[config.mk]
export PLATFORM = asap7
export DESIGN_NAME = sha_pipe_stage_bank
export DESIGN_NICKNAME = d
export VERILOG_FILES = /design/src/rtl/sha_pipe_stage_bank.sv
export SDC_FILE = /design/constraint.sdc
export NUM_CORES = 1
export LEC_CHECK = 0
export ABC_AREA = 1
export BUFFER_PORTS_ARGS = -buffer_cell BUFx3_ASAP7_75t_R
export CORE_MARGIN = 1.2
export CORE_UTILIZATION = 58
export CORNER = BC
export DETAILED_ROUTE_END_ITERATION = 10
export GPL_TIMING_DRIVEN = 0
export PLACE_DENSITY = 0.87
export SLEW_MARGIN = 20
export SYNTH_ARGS = -nofsm -noshare
export SYNTH_HDL_FRONTEND = slang
export SYNTH_SLANG_ARGS = --single-unit
[constraint.sdc]
# times in ps, capacitances in fF
create_clock -name CLK -period 450 [get_ports CLK]
set_input_delay 67.5 -clock CLK [delete_from_list [all_inputs] [get_ports CLK]]
set_output_delay 67.5 -clock CLK [all_outputs]
set_load 2 [all_outputs]
[src/rtl/sha_pipe_stage_bank.sv]
// sha_pipe_stage_bank
// Multi-channel pipeline register bank for the SHA-256 datapath. Carries
// NCH data words of WIDTH bits plus a SIDEW-bit sideband through DEPTH
// register stages. Each stage has its own valid bit. A combinational
// ready chain lets stalled stages hold their contents while empty stages
// downstream of a new word still absorb it, so bubbles collapse.
// A synchronous flush discards everything in flight.
module sha_pipe_stage_bank #(
    parameter int WIDTH = 32,
    parameter int NCH   = 3,
    parameter int SIDEW = 1,
    parameter int DEPTH = 2,
    localparam int OW   = $clog2(DEPTH + 1)
) (
    input  logic                 CLK,
    input  logic                 RST,
    input  logic                 flush,
    input  logic                 in_valid,
    output logic                 in_ready,
    input  logic [NCH*WIDTH-1:0] in_data,
    input  logic [SIDEW-1:0]     in_side,
    output logic                 out_valid,
    input  logic                 out_ready,
    output logic [NCH*WIDTH-1:0] out_data,
    output logic [SIDEW-1:0]     out_side,
    output logic [OW-1:0]        occupancy
);

    localparam int DW = NCH * WIDTH;

    // Stage 0 is the input stage, stage DEPTH-1 drives the outputs.
    logic [DEPTH-1:0]                v_q, v_d;
    logic [DEPTH-1:0][DW-1:0]        data_q, data_d;
    logic [DEPTH-1:0][SIDEW-1:0]     side_q, side_d;

    // rdy[i]: stage i may load this cycle; rdy[DEPTH] is the downstream.
    logic [DEPTH:0]                  rdy;
    logic                            push;
    logic [OW-1:0]                   occ;

    // Ready chain: a stage can load if it is empty or its successor can load.
    always_comb begin
        rdy        = '0;
        rdy[DEPTH] = out_ready;
        for (int i = DEPTH - 1; i >= 0; i--) begin
            rdy[i] = !v_q[i] || rdy[i+1];
        end
    end

    // The flush cycle never accepts input; the head may still be taken.
    assign in_ready = rdy[0] && !flush;
    assign push     = in_valid && in_ready;

    // Next-state: advance stages that are ready, hold stalled ones.
    always_comb begin
        // NOTE: every variable gets a default first so no path leaves it
        // unassigned; otherwise synthesis would infer a latch.
        v_d    = v_q;
        data_d = data_q;
        side_d = side_q;
        if (flush) begin
            v_d    = '0;
            data_d = '0;
            side_d = '0;
        end else begin
            // Stage 0: a ready stage either takes the new word or becomes
            // empty (it was empty already or has just handed off).
            if (rdy[0]) begin
                v_d[0] = push;
                if (push) begin
                    data_d[0] = in_data;
                    side_d[0] = in_side;
                end
            end
            // Later stages copy their predecessor; a bubble moves only the
            // valid bit so the data registers keep their last word.
            for (int i = 1; i < DEPTH; i++) begin
                if (rdy[i]) begin
                    v_d[i] = v_q[i-1];
                    if (v_q[i-1]) begin
                        data_d[i] = data_q[i-1];
                        side_d[i] = side_q[i-1];
                    end
                end
            end
        end
    end

    // Stage registers with asynchronous reset.
    always_ff @(posedge CLK or posedge RST) begin
        // NOTE: sequential state uses non-blocking assignments so every
        // stage samples the pre-edge value of its predecessor.
        if (RST) begin
            // NOTE: the data registers are reset too, because the outputs
            // must read zero while the bank is empty after reset.
            v_q    <= '0;
            data_q <= '0;
            side_q <= '0;
        end else begin
            v_q    <= v_d;
            data_q <= data_d;
            side_q <= side_d;
        end
    end

    // Occupancy is the population count of the registered valid bits.
    always_comb begin
        occ = '0;
        for (int i = 0; i < DEPTH; i++) begin
            occ = occ + OW'(v_q[i]);
        end
    end

    assign occupancy = occ;
    assign out_valid = v_q[DEPTH-1];
    assign out_data  = data_q[DEPTH-1];
    assign out_side  = side_q[DEPTH-1];

endmodule
[asap7_excerpts/config.mk]
# From asap7/config.mk (excerpt)
# The design's config.mk overrides what is set with ?=.
export DONT_USE_CELLS          = *x1p*_ASAP7* *xp*_ASAP7*
export DONT_USE_CELLS          += SDF* ICG*
export IO_PLACER_H             ?= M4
export IO_PLACER_V             ?= M5
export PLACE_DENSITY ?= 0.60
export MIN_ROUTING_LAYER       ?= M2
export MIN_CLK_ROUTING_LAYER   ?= M4
export MAX_ROUTING_LAYER       ?= M7
[asap7_excerpts/tech.lef]
# From asap7/lef/asap7_tech_1x_201209.lef (excerpt)
LAYER M1
  TYPE ROUTING ;
  DIRECTION VERTICAL ;
  PITCH 0.036 ;
  WIDTH 0.018 ;
END M1
LAYER M2
  TYPE ROUTING ;
  DIRECTION HORIZONTAL ;
  WIDTH 0.018 ;
  PITCH 0.045 0.036 ;
END M2
LAYER M3
  TYPE ROUTING ;
  DIRECTION VERTICAL ;
  PITCH 0.036 ;
  WIDTH 0.018 ;
END M3
LAYER M4
  TYPE ROUTING ;
  DIRECTION HORIZONTAL ;
  PITCH 0.048 ;
  WIDTH 0.024 ;
END M4
LAYER M5
  TYPE ROUTING ;
  DIRECTION VERTICAL ;
  PITCH 0.048 ;
  WIDTH 0.024 ;
END M5
LAYER M6
  TYPE ROUTING ;
  DIRECTION HORIZONTAL ;
  PITCH 0.064 ;
  WIDTH 0.032 ;
END M6
LAYER M7
  TYPE ROUTING ;
  DIRECTION VERTICAL ;
  PITCH 0.064 ;
  WIDTH 0.032 ;
  TYPE ROUTING ;
  DIRECTION VERTICAL ;
END M7
# From asap7/lef/asap7sc7p5t_28_R_1x_220121a.lef (excerpt)
SITE asap7sc7p5t
  CLASS CORE ;
  SIZE 0.054 BY 0.270 ;
END asap7sc7p5t
[asap7_excerpts/setRC.tcl]
# From asap7/setRC.tcl (excerpt)
# kohm/um and fF/um, for estimates until the routed wires are extracted.
set_layer_rc -layer M2 -resistance 4.62311E-02 -capacitance 1.84542E-01
set_layer_rc -layer M3 -resistance 3.63251E-02 -capacitance 1.53955E-01
set_layer_rc -layer M4 -resistance 2.03083E-02 -capacitance 1.89434E-01
set_layer_rc -layer M5 -resistance 1.93005E-02 -capacitance 1.71593E-01
set_layer_rc -layer M6 -resistance 1.18619E-02 -capacitance 1.76146E-01
set_layer_rc -layer M7 -resistance 1.25311E-02 -capacitance 1.47030E-01
set_wire_rc -signal -resistance 3.23151E-02 -capacitance 1.73323E-01
set_wire_rc -clock -resistance 5.13971E-02 -capacitance 1.44549E-01
[asap7_excerpts/cells.lib]
/* Excerpt of the cell library that the flow read, with its values unchanged. It holds, for a
   selection of cell families, the type with the most instances after synthesis of the first run. It
   also covers part of the worst setup path after synthesis of the first run. Some of that path's
   arcs have their delay table, with only the index points near the path's slews and loads. All
   files have the units and conditions of the first. Other cells, attributes and tables are omitted.
   */
/* asap7/lib/NLDM/asap7sc7p5t_AO_RVT_FF_nldm_211120.lib.gz */
library (asap7sc7p5t_AO_RVT_FF_nldm_211120) {
  delay_model : table_lookup;
  capacitive_load_unit (1,ff);
  leakage_power_unit : "1pW";
  time_unit : "1ps";
  voltage_unit : "1V";
  input_threshold_pct_fall : 50;
  input_threshold_pct_rise : 50;
  nom_temperature : 0;
  nom_voltage : 0.77;
  output_threshold_pct_fall : 50;
  output_threshold_pct_rise : 50;
  slew_lower_threshold_pct_fall : 10;
  slew_lower_threshold_pct_rise : 10;
  slew_upper_threshold_pct_fall : 90;
  slew_upper_threshold_pct_rise : 90;
  operating_conditions (PVT_0P77V_0C) {
    process : 1;
    temperature : 0;
    voltage : 0.77;
  }
  lu_table_template (delay_template_7x7_x1) {
    variable_1 : input_net_transition;
    variable_2 : total_output_net_capacitance;
  }
  cell (AOI21x1_ASAP7_75t_R) {
    area : 0.11664;
    pin (Y) {
      direction : output;
      function : "(!A1 * !B) + (!A2 * !B)";
      timing () {
        related_pin : "A2";
        timing_sense : negative_unate;
        timing_type : combinational;
        cell_rise (delay_template_7x7_x1) {
          index_1 ("10, 20");
          index_2 ("0.36, 0.72, 1.44");
          values ( \
            "7.76555, 8.77546, 10.6628", \
            "9.39493, 10.5845, 12.7651" \
          );
        }
      }
    }
    pin (A1) {
      direction : input;
      capacitance : 1.23979;
    }
    pin (A2) {
      direction : input;
      capacitance : 1.08977;
    }
    pin (B) {
      direction : input;
      capacitance : 1.24162;
    }
  }
}
/* asap7/lib/NLDM/asap7sc7p5t_INVBUF_RVT_FF_nldm_220122.lib.gz */
library (asap7sc7p5t_INVBUF_RVT_FF_nldm_211120) {
  lu_table_template (delay_template_7x7_x1) {
    variable_1 : input_net_transition;
    variable_2 : total_output_net_capacitance;
  }
  cell (BUFx2_ASAP7_75t_R) {
    area : 0.0729;
    leakage_power () {
      value : 86.9786;
    }
    pin (Y) {
      direction : output;
      function : "A";
    }
    pin (A) {
      direction : input;
      capacitance : 0.577042;
    }
  }
  cell (BUFx3_ASAP7_75t_R) {
    area : 0.08748;
    pin (Y) {
      direction : output;
      function : "A";
      timing () {
        related_pin : "A";
        timing_sense : positive_unate;
        timing_type : combinational;
        cell_rise (delay_template_7x7_x1) {
          index_1 ("10, 20");
          index_2 ("5.76, 11.52, 23.04");
          values ( \
            "17.6644, 22.9715, 33.2555", \
            "20.3944, 25.6585, 35.9459" \
          );
        }
        cell_fall (delay_template_7x7_x1) {
          index_1 ("5, 10, 20, 40");
          index_2 ("2.88, 5.76, 11.52, 23.04");
          values ( \
            "13.7857, 16.5021, 21.2998, 30.376", \
            "15.4008, 18.1104, 22.91, 31.9999", \
            "18.4813, 21.196, 26.0084, 35.091", \
            "23.1935, 26.0286, 30.9357, 40.0614" \
          );
        }
      }
    }
    pin (A) {
      direction : input;
      capacitance : 0.693513;
    }
  }
  cell (BUFx4f_ASAP7_75t_R) {
    area : 0.11664;
    pin (Y) {
      direction : output;
      function : "A";
      timing () {
        related_pin : "A";
        timing_sense : positive_unate;
        timing_type : combinational;
        cell_rise (delay_template_7x7_x1) {
          index_1 ("10, 20");
          index_2 ("5.76, 11.52");
          values ( \
            "16.171, 20.2855", \
            "18.815, 22.9114" \
          );
        }
      }
    }
    pin (A) {
      direction : input;
      capacitance : 1.08995;
    }
  }
  cell (INVx1_ASAP7_75t_R) {
    area : 0.04374;
    leakage_power () {
      value : 32.6162;
    }
    pin (Y) {
      direction : output;
      function : "!A";
    }
    pin (A) {
      direction : input;
      capacitance : 0.683716;
    }
  }
}
/* asap7/lib/NLDM/asap7sc7p5t_SIMPLE_RVT_FF_nldm_211120.lib.gz */
library (asap7sc7p5t_SIMPLE_RVT_FF_nldm_250407) {
  lu_table_template (delay_template_7x7) {
    variable_1 : input_net_transition;
    variable_2 : total_output_net_capacitance;
  }
  cell (NAND2x1_ASAP7_75t_R) {
    area : 0.08748;
    cell_leakage_power : 73.0228;
    leakage_power () {
      value : 73.0228;
    }
    pin (Y) {
      direction : output;
      function : "(!A) + (!B)";
    }
    pin (A) {
      direction : input;
      capacitance : 1.07898;
    }
    pin (B) {
      direction : input;
      capacitance : 1.08055;
    }
  }
  cell (NOR2x2_ASAP7_75t_R) {
    area : 0.1458;
    pin (Y) {
      direction : output;
      function : "(!A * !B)";
      timing () {
        related_pin : "B";
        timing_sense : negative_unate;
        timing_type : combinational;
        cell_fall (delay_template_7x7) {
          index_1 ("5, 10");
          index_2 ("1.44, 2.88, 5.76");
          values ( \
            "5.86813, 7.70801, 11.1926", \
            "7.20706, 9.18673, 12.7118" \
          );
        }
      }
    }
    pin (A) {
      direction : input;
      capacitance : 2.10831;
    }
    pin (B) {
      direction : input;
      capacitance : 2.22658;
    }
  }
}
/* asap7/lib/NLDM/asap7sc7p5t_SEQ_RVT_FF_nldm_220123.lib */
library (asap7sc7p5t_SEQ_RVT_FF_nldm_220123) {
  cell (DFFASRHQNx1_ASAP7_75t_R) {
    area : 0.37908;
    leakage_power () {
      value : 190.671;
    }
    pin (QN) {
      direction : output;
      function : "IQN";
    }
    pin (CLK) {
      direction : input;
      capacitance : 0.503152;
    }
    pin (D) {
      direction : input;
      capacitance : 0.623429;
    }
    pin (RESETN) {
      direction : input;
      capacitance : 0.802909;
    }
    pin (SETN) {
      direction : input;
      capacitance : 1.16446;
    }
    ff (IQN,IQNN) {
      clear : "!SETN";
      clocked_on : "CLK";
      next_state : "!D";
      preset : "!RESETN";
    }
  }
}
Yosys cells after proc, flatten, opt, wreduce, memory -nomap -nowiden:

Index checks and enable logic that the tools add are counted.

* $add $sub $neg: 1
* multiplexer cells: 13
* reduce and logical (&&, ||, !) cells: 13

Operators with widths (number)
* $mux W96: 4
* $mux W192: 1
* $reduce_bool A2 Y1: 4
* $mux W1: 6
* $mux W2: 2
* $reduce_and A2 Y1: 2
* $logic_not A1 Y1: 3
* $add A1 B1 Y2: 1
* $logic_and A1 B1 Y1: 2
* $logic_or A1 B1 Y1: 2

* bits in registers: 196
* input bits: 102
* output and inout port bits: 101
* word-level logic and storage cells: 33

Logic depth before layout (Yosys ltp):

Gate-level depths: netlist of the first run.

* word-level depth: 8
* depth in mapped cells: 8
* gate-level depth less buffers: 5

Worst setup path after synthesis of the first run:

OpenSTA, ideal clock, no wires.

* kind: in2out
* start point: in out_ready
* end point: out in_ready
* arrival time: 149.1 ps
* required time: 382.5 ps
* slack: 233.4 ps
* cell stages on the path: 5
* path through: NOR2x2 > BUFx3 > AOI21x1 > BUFx4f > BUFx3

* word-level cells in the longest chain between the ends: 3

RTL lines
* start: declaration: line 23 `input logic out_ready,`
* $logic_or A1 B1 Y1 (2 in a row): line 46 `rdy[i] = !v_q[i] || rdy[i+1];`
* $logic_and A1 B1 Y1: line 51 `assign in_ready = rdy[0] && !flush;`
* end: declaration: line 19 `output logic in_ready,`

Every way passes these cells.

Final worst setup path of the first run:

* start point: reg v_q[1]
* end point: out in_ready

* word-level cells in the longest chain between the ends: 4

RTL lines
* start: declaration: line 32 `logic [DEPTH-1:0] v_q, v_d;`
* start signal: assignment: line 100 `v_q <= v_d;`
* $logic_not A1 Y1: line 46
* $logic_or A1 B1 Y1 (2 in a row): line 46
* $logic_and A1 B1 Y1: line 51

Every way passes these cells.

The excerpt's cells in the synthesized netlist of the first run:

Instances and area
* NAND2x1: number 389, total area 34.030 µm²
* INVx1: number 199, total area 8.704 µm²
* DFFASRHQNx1: number 196, total area 74.300 µm²
* BUFx2: number 147, total area 10.716 µm²
* BUFx3: number 13, total area 1.137 µm²
* AOI21x1: number 3, total area 0.350 µm²
* NOR2x2: number 1, total area 0.146 µm²
* BUFx4f: number 1, total area 0.117 µm²
* types not in the excerpt (10): number 210, total area 28.183 µm²
* total: number 1159, total area 157.683 µm²

Cell delays on the worst setup path before layout of the first run:

OpenSTA, ideal clock, no wires.

* kind: in2out
* input arrival: 67.5 ps

Arcs
* NOR2x2: pins B->Y, edge in and out rise->fall, input slew 0.0 ps, fanout 2, load 1.77 fF, arc delay 4.9 ps
* BUFx3: pins A->Y, edge in and out fall->fall, input slew 15.3 ps, fanout 10, load 6.44 fF, arc delay 20.3 ps
* AOI21x1: pins A2->Y, edge in and out fall->rise, input slew 14.0 ps, fanout 1, load 1.09 fF, arc delay 10.5 ps
* BUFx4f: pins A->Y, edge in and out rise->rise, input slew 15.3 ps, fanout 8, load 7.46 fF, arc delay 18.8 ps
* BUFx3: pins A->Y, edge in and out rise->rise, input slew 14.4 ps, fanout 10, load 14.75 fF, arc delay 27.0 ps

* arrival time: 149.1 ps
* required time: 382.5 ps
* slack: 233.4 ps

==> metrics.txt, run 1 <==
Port Buffer Count 201; Post-DP Area 189 µm²; Post-layout nets 1680; WL final 3.14 mm; Switch Pwr 0.434 mW; drt drc 0; global route overflow 0; Clk pin slew, worst setup/hold paths 15 ps; share of layout cells above drive strength 1 26.0%; Max FO, Critical Path 10; DRT antenna net count 0; CTS Buf Count 17; H-Tree Depth 4; # fillers 1314; gp weighted congestion between 0.5 and 0.6; worst path required time 383 ps; final count of negative-setup-slack endpoints 0; register area share after synthesis 47.1%; first-pass GRT wire length 5.05 mm; postcts setup bufs 0; Resized cells post-CTS 0; CP Cell Sequence NOR2x2 > BUFx3 > AOI21x1 > BUFx4f > BUFx3 > BUFx3; post-DP HPWL 2.29 mm; final instance area 195 µm²; yosys warns 1; core box area 266 µm²; P_int roughly 0.80 mW; Most common cell on crit path BUFx3; vias in the first global route 10200; TritonRoute pass-1 iters 4; largest net degree at the start of global routing 50; crit path launch type register; Avg WL per Cell 1.83 µm; crit end category output port; CTS Sinks roughly 200; syn avg cell area 0.136 µm²; Hold Fails Final Rpt 0; Worst Setup Path Type reg -> out; Period Utilization, post-route 70.6%; Worst path top cell family by delay buffers and inverters; Max Cap Viol 0; Initial Util 59.3%; Hold Worst Slack 4.48 ps; WP data arrival 250 ps; Slew HR between 60% and 70%; synth unique cells 18; Clock Tree Buf Depth 2; P_leak 98.8 nW; Post-Syn Area 158 µm²; part of the power in registers roughly 37%; clock skew roughly 4.0 ps; sw frac between 30% and 40%; crit-path max cell delay 61 ps; # IOs 203; Core Rows 60; Cell Pwr Density approximately 6300 nW/µm²; Max Fclk around 3100 MHz; part of the power in combinational logic 19.8%; # diodes 0; Seq cells post-synth 196; area grow syn2layout 23.5%; GRT Util Overall 10.7%; hold-fix buffer count after cts 0; WP buf/inv 4; RSZ-0062 raised after global routing false; fin. max-slew vios 0; Root Buffer BUFx4; die footprint 357 µm²; Least-Margin Pin Slew 102 ps; Clock Power Share 43.7%; post-layout min period around 320 ps; routed via count 10600; worst hold path type in -> async; drt initial violations 162; die span in x between 15 and 20 µm; status finished, final reports clean; routed vias/inst roughly 6.2; Clk Latency, worst-skew pair between 60 and 70 ps; CTS tree built; CP max stage cell DFFASRHQNx1; maximum vdd drop ~3800 µV; Post-Synthesis Cells 1159; Die H 18.9 µm
## cells by family (layout without fill, tap and decap cells)
| logic type | after synthesis | count (layout) | share of synthesized area (%) |
|---|---|---|---|
| compound gates | 5 | 5 | 0.351 |
| xor+xnor | 1 | 1 | 0.102 |
| buf+inv | 371 | 608 | 14.5 |
| flops | 196 | 196 | 47.1 |
| other cells | 1 | 196 | 0.0277 |
| simple gates | 585 | 585 | 37.9 |
## metrics by stage
step	total power, mW	instances	TNS [ps]	setup WS (ps)	utilization (%)
finish	1.23	1711	0	132	73.2
detailed placement	0.703	1679	0	184	70.9
CTS	1.23	1711	0	131	73.2
global placement	0.698	1675	-16933	-94.4	70.4
floorplan	0.632	1354	0	12.0	-
global route	1.26	1711	0	123	73.2
## power by group through the flow
stage	Combinational, mW	Sequential [mW]	Clock [mW]
after CTS	0.243	0.451	0.540
after global placement	0.235	0.462	0
after floorplan	0.172	0.461	0
after global routing	0.255	0.451	0.557
after detailed placement	0.242	0.460	0
final	0.243	0.450	0.537
## synth_stat cells, drive strengths merged
cell type	instances	area share (%)
NAND2	389	22
INV	199	5.5
DFFASRHQN	196	47
BUF	172	9.0
NAND3	97	9.9
OR4	97	6.3
AOI21	3	0.22
NOR2	2	0.15
OA21	2	0.13
TIEHI	1	0.028
XOR2	1	0.10
## layout make-up
cell class / instances / area [µm²] / area share [%]
sequential: 196 / 74.3 / 38.2
multi-input combinational: 591 / 60.4 / 31.0
timing repair buffer: 205 / 18.9 / 9.69
buffer: 172 / 14.2 / 7.29
inverter: 199 / 8.73 / 4.48
tie: 196 / 8.57 / 4.40
clock buffer: 20 / 3.95 / 2.03
tap: 120 / 3.50 / 1.80
clock inverter: 12 / 2.17 / 1.12
## path summary, 6_finish.rpt
path / from / endpoint / slack [ps] / cells after the start
setup / recovery: v_q[1] / in_ready / 132 / 6
hold / removal: RST / out_data[38] / 4 / 2
setup reg to reg: v_q[1] / data_q[86] / 235 / 8
hold reg to reg: data_q[31] / out_data[31] / 43 / 2
max in group asynchronous: RST / out_data[5] / 351 / 4
min in group CLK: in_data[30] / data_q[30] / 15 / 3
## layer usage
| metal | vias up | global-route usage [%] | wire length [µm] | share of wire [%] |
|---|---|---|---|---|
| M7 | - | 0 | 0 | 0 |
| M6 | 0 | 0 | 0 | 0 |
| M3 | 755 | 21.8 | 1560 | 50 |
| M1 | 4054 | - | - | - |
| M5 | 0 | 3.18 | 127 | 4.1 |
| M2 | 5650 | 24.8 | 1080 | 35 |
| M4 | 127 | 2.75 | 365 | 12 |
## registers in the layout (all words and copies together), names as in the netlist
name and cells:
side_q 1, data_q 96, out_side 1, v_q 2, out_data 96
## cell usage in the layout, fill, tap and decap left out, drive strengths merged
cell / count
AOI21: 3
BUF: 397
CKINVDC: 4
DFFASRHQN: 196
INV: 207
NAND2: 389
NAND3: 97
NOR2: 2
OA21: 2
OR4: 97
TIEHI: 196
XOR2: 1
Note: power is estimated with default switching activity, not from simulation.
==> inputs of run 2 (changes only) <==
clock period = 330 ps   (was 450 ps; I/O delays follow)
==> metrics.txt, run 2 (same netlist as run 1, synthesis figures left out) <==
setup TNS 0 ps (unchanged); Initial Util 59.3% (unchanged); most frequent cells in the layout 389 x NAND2x1, 235 x BUFx2, 214 x BUFx3; WL final 3.30 mm (+5.2%); Clock Tree Buf Depth 2 (unchanged); postcts setup bufs 0 (unchanged); Least-Margin Pin Slew 181 ps (+78.5 ps); Die H 18.9 µm (unchanged); Most common cell on crit path BUFx3; drt drc 0 (unchanged); final instance area 200 µm² (+2.8%); Period Utilization, post-route approximately nine tenths; M4 WL post-DR 380 µm (+4.1%); WP data arrival 252 ps (+2 ps); CTS Buf Count 17 (unchanged); post-layout min period 302 ps; # IOs 203 (unchanged); worst path required time 281 ps (-102 ps); Core Rows 60 (unchanged); Max FO, Critical Path 10 (unchanged); commonest non-fill, non-tap cell in the layout NAND2x1; DRT antenna net count 0 (unchanged); Worst path top cell family by delay buffers and inverters; area grow syn2layout 26.9%; die footprint 357 µm² (unchanged); CTS Sinks 196 (unchanged); Hold Worst Slack 2.29 ps (-2.19 ps); gp weighted congestion 0.535 (+0.70%); core box area 266 µm² (unchanged); crit path launch type register; Clk Latency, worst-skew pair 67 ps (+3 ps); vias in the first global route 10600 (+4.5%); CP Cell Sequence NOR2x2 > BUFx3 > AOI21x1 > BUFx4f > BUFx3 > BUFx3; M3 Routed Length 1.70 mm (+9.1%); Resized cells post-CTS 0 (unchanged); clock skew 6.20 ps (+2.15 ps); Total Power 1.67 mW (+36%); worst hold path type in -> reg; crit-path max cell delay 61 ps (about the same); # diodes 0 (unchanged); hold-fix buffer count after cts 78 (+78); H-Tree Depth 4 (unchanged); TritonRoute pass-1 iters 4 (unchanged); Max Cap Viol 0 (unchanged); drt initial violations 238 (+47%); largest net degree at the start of global routing 75 (+50%); Post-layout nets 1765 (+5.1%); final count of negative-setup-slack endpoints 0 (unchanged); GRT Util Overall 11.2% (+0.54 points); Clk pin slew, worst setup/hold paths 14 ps (-2 ps); Avg WL per Cell 1.84 µm (+0.28%); status finished, final reports clean; Port Buffer Count 201 (unchanged); die span in x 18.9 µm (unchanged); Root Buffer BUFx4; Worst Setup Path Type reg -> out; Max Fclk 3310 MHz; RSZ-0062 raised after global routing false; Hold Fails Final Rpt 0 (unchanged); Slew HR 43.5% (-25 points); maximum vdd drop 4120 µV (+9.0%); CTS tree built; Cell Pwr Density 8350 nW/µm² (+32%); routed vias/inst 6.15 (-0.52%); Post-DP Area 188 µm² (-0.32%); crit end category output port; post-DP HPWL 2.30 mm (+0.45%); first-pass GRT wire length 5.31 mm (+5.1%); WP buf/inv 4 (unchanged); routed via count 11000 (+4.4%); final core utilization 75.3% (+2.0 points); P_leak 102 nW (+2.9%); CP max stage cell DFFASRHQNx1; share of layout cells above drive strength 1 29.7% (+3.7 points); global route overflow 0 (unchanged); fin. max-slew vios 0 (unchanged); wire length on M2 1.10 mm (+1.8%)
==> run 2: changes by cell type in the layout (fill, tap and decap cells not counted) <==
cell     before  now
BUFx2       147  235
BUFx8         2    1
INVx5         5    9
INVx3         1    0
BUFx12        1    0
INVx4         3    0
BUFx16f       4    2
==> run 2: power breakdown <==
group	leakage (nW)	switching (mW)	internal [mW]	total (mW)
clock network	4.52	0.369	0.336	0.705
registers	20.3	0.0193	0.594	0.614
logic	76.9	0.212	0.141	0.353
==> run 2: worst paths after layout <==
kind | slack, ps | depth (start not counted) | end | from
max | 28 | 6 | in_ready | v_q[1]
min | 2 | 3 | v_q[1] | flush
max reg2reg | 113 | 8 | data_q[86] | v_q[1]
min reg2reg | 42 | 2 | out_data[14] | data_q[14]
max in group asynchronous | 216 | 4 | data_q[89] | RST
min in group asynchronous | 8 | 3 | out_data[23] | RST
==> run 2: layout make-up <==
type,count,area [µm²]
Sequential cell,196,74.3
Fill cell,1231,65.8
Multi-Input combinational cell,591,60.4
Timing Repair Buffer,290,24.6
Buffer,172,14.2
Inverter,199,8.76
Tie cell,196,8.57
Clock buffer,19,3.62
Tap cell,120,3.50
Clock inverter,12,2.22
==> run 2: per-stage QoR <==
stage,worst slack [ps],instances
global placement,30.1,1675
floorplan,100,1354
global route,22.9,1795
CTS,31.3,1786
detailed placement,99.3,1677
finish,28.3,1795
==> run 2: worst reg2reg max path: cells and delay by family (launching register included) <==
kind / cells / stage delay (ps)
AO/OA/AOI/OAI: 1 / 14
buffers and inverters: 4 / 86
flip-flops: 1 / 61
AND/OR/NAND/NOR: 3 / 42
==> run 2: routing by layer <==
metal	track usage (%)	part of all wire, %
M6	0	0
M7	0	0
M3	23.5	52
M2	26.0	33
M5	2.89	3.5
M4	2.73	12
==> inputs of run 3 (changes only) <==
ABC_AREA = unset   (was 1)
CORE_UTILIZATION = 56   (was 58)
PLACE_DENSITY = unset   (was 0.87)
PLACE_DENSITY_LB_ADDON = 0.1   (was unset)
==> metrics.txt, run 3 <==
status finished, final reports clean; TritonRoute pass-1 iters 3 (-1); Cell Pwr Density 9290 nW/µm² (+11%); RSZ-0062 raised after global routing false; CTS Buf Count 17 (unchanged); P_leak 74.6 nW (-27%); register area share after synthesis 56.2% (+9.1 points); Clk Latency, worst-skew pair 65 ps (-2 ps); clock skew 6.36 ps (+0.161 ps); DRT antenna net count 0 (unchanged); Post-layout nets 1378 (-22%); synth cell count leaders 196 x DFFASRHQNx1, 145 x BUFx2, 102 x INVx1; post-synth top area share 56.2% (+9.1 points); die footprint 316 µm² (-12%); Hold EP v_q[1]; drt initial violations 175 (-26%); Port Buffer Count 201 (unchanged); worst r2r src v_q[0]; crit path launch type register; first-pass GRT wire length 4.42 mm (-17%); final core utilization 75.9% (+0.68 points); ys flop type DFFASRHQNx1; CTS tree built; post-DP HPWL 1.96 mm (-15%); yosys warns 1 (unchanged); Post-Syn Area 132 µm² (-16%); M4 Usage GRT 3.43% (+0.70 points); Clock Tree Buf Depth 2 (unchanged); synth top area cells DFFASRHQNx1 56%, AOI211x1 13%, OAI22x1 11%; final count of negative-setup-slack endpoints 0 (unchanged); Core Rows 56 (-6.7%); syn avg cell area 0.174 µm² (+28%); GR Layer Usage M2 24.1% (-1.9 points); GRT Util Overall 10.6% (-0.65 points); Reg2Reg Depth 6 (-2); WP data arrival 240 ps (-12 ps); Max Cap Viol 0 (unchanged); Max Fclk 3460 MHz (+4.3%); Seq cells post-synth 196 (unchanged); setup TNS 0 ps (unchanged); worst path required time 281 ps (about the same); largest net degree at the start of global routing 78 (+4.0%); final setup margin 40.8 ps (+12.5 ps); Reg-to-Reg End data_q[82]; Least-Margin Pin Slew 140 ps (-41.1 ps); most frequent cells in the layout 243 x BUFx2, 207 x BUFx3, 196 x DFFASRHQNx1, 196 x TIEHIx1, 101 x INVx1; vias in the first global route 8656 (-18%); Die H 17.8 µm (-6.0%); GRT M3 Usage 21.8% (-1.7 points); fin. max-slew vios 0 (unchanged); FFs w/ async S/R, synth 100% (unchanged); die span in x 17.8 µm (-6.0%); worst hold path type in -> reg; Hold Fails Final Rpt 0 (unchanged); # IOs 203 (unchanged); min-delay src out_ready; Post-Synthesis Cells 761 (-34%); routed via count 9154 (-17%); # diodes 0 (unchanged); post-layout min period 289 ps (-12.5 ps); drt drc 0 (unchanged); Hold Worst Slack 5.58 ps (+3.29 ps); worst slack, placed 112 ps (+12.6 ps); Slew HR 56.4% (+13 points); Worst Setup Path Type reg -> out; global route overflow 0 (unchanged); hold path cells 3 (unchanged); share of layout cells above drive strength 1 39.4% (+9.7 points); Root Buffer BUFx4; Period Utilization, post-route 87.6% (-3.8 points); Clk pin slew, worst setup/hold paths 19 ps (+5 ps); routed vias/inst 6.53 (+6.2%); crit end category output port; maximum vdd drop 3860 µV (-6.2%); cell with the most instances after synthesis DFFASRHQNx1; commonest non-fill, non-tap cell in the layout BUFx2; cell accounting for the most synthesized area DFFASRHQNx1; H-Tree Depth 4 (unchanged); synth unique cells 20 (+2); Max FO, Critical Path 10 (unchanged); internal reg-to-reg setup slack 122 ps (+9 ps); core box area 231 µm² (-13%); GR peak layer M2; area grow syn2layout 32.8%; WL final 2.74 mm (-17%); Total Power 1.63 mW (-2.5%); CTS Sinks 196 (unchanged); Initial Util 57.2% (-2.1 points); gp weighted congestion 0.531 (-0.90%); Avg WL per Cell 1.96 µm (+6.4%)
-- run 3: cell types whose count changed in the layout (fill, tap and decap cells not counted), moves of 8 or more --
cell      before  now
NAND2x1      389    0
AOI211x1       0   97
INVx1        198  101
OAI22x1        0   97
OR4x1         97    0
NAND3x1       97    1
AO21x1         0   88
AO21x2         0   10
BUFx2        235  243
-- run 3: logic make-up (layout without fill, tap and decap cells) --
kind of cell / count (synthesis) / after routing / share of synthesized area (%)
AO/OA/AOI/OAI: 294 / 294 / 30.3
buffers and inverters: 263 / 596 / 12.9
flip-flops: 196 / 196 / 56.2
AND/OR/NAND/NOR: 6 / 6 / 0.452
other: 1 / 196 / 0.0331
XOR/XNOR: 1 / 1 / 0.121
-- run 3: repair_timing --
item / CTS / global route
hold buffers: 98 / 0
setup buffers: 0 / 0
hold endpoints to repair: 118 / 0
resized for setup: 0 / 0
-- run 3: through the flow --
step	cells	cell area, µm²
6_report	1401	175
5_1_grt	1401	175
4_1_cts	1401	175
3_5_place_dp	1271	162
3_3_place_gp	1269	162
2_1_floorplan	956	141
-- run 3: layout make-up --
class | instances | area [µm²]
Buffer | 161 | 12.6
Clock buffer | 20 | 3.89
Clock inverter | 12 | 2.19
Fill cell | 1122 | 55.6
Inverter | 102 | 4.52
Multi-Input combinational cell | 301 | 40.8
Sequential cell | 196 | 74.3
Tap cell | 112 | 3.27
Tie cell | 196 | 8.57
Timing Repair Buffer | 301 | 25.4
-- run 3: critical path, stage by stage (launching register included) --
cell	delay, ps
DFFASRHQNx1	59
OR3x1	26
BUFx3	22
BUFx2	31
AND2x2	21
BUFx3	14
-- run 3: how the worst max path moves through the flow --
stage,start,to,cells after the start
finish,v_q[0],in_ready,5
global route,v_q[0],in_ready,5
CTS,v_q[0],in_ready,5
detailed placement,v_q[0],in_ready,5
global placement,RST,out_data[79],2
floorplan,RST,data_q[0],1
-- run 3: power breakdown --
group	switching (mW)	leakage, nW	total (mW)	internal, mW
Combinational	0.152	49.5	0.277	0.125
Clock	0.365	4.76	0.723	0.358
Sequential	0.0351	20.3	0.631	0.596
Total	0.552	74.6	1.63	1.08
-- run 3: layer usage --
layer  share of wire (%)  wire length (µm)
M2                    35               956
M3                    51              1390
M4                    11               294
M5                   3.7               101
M6                     0                 0
M7                     0                 0
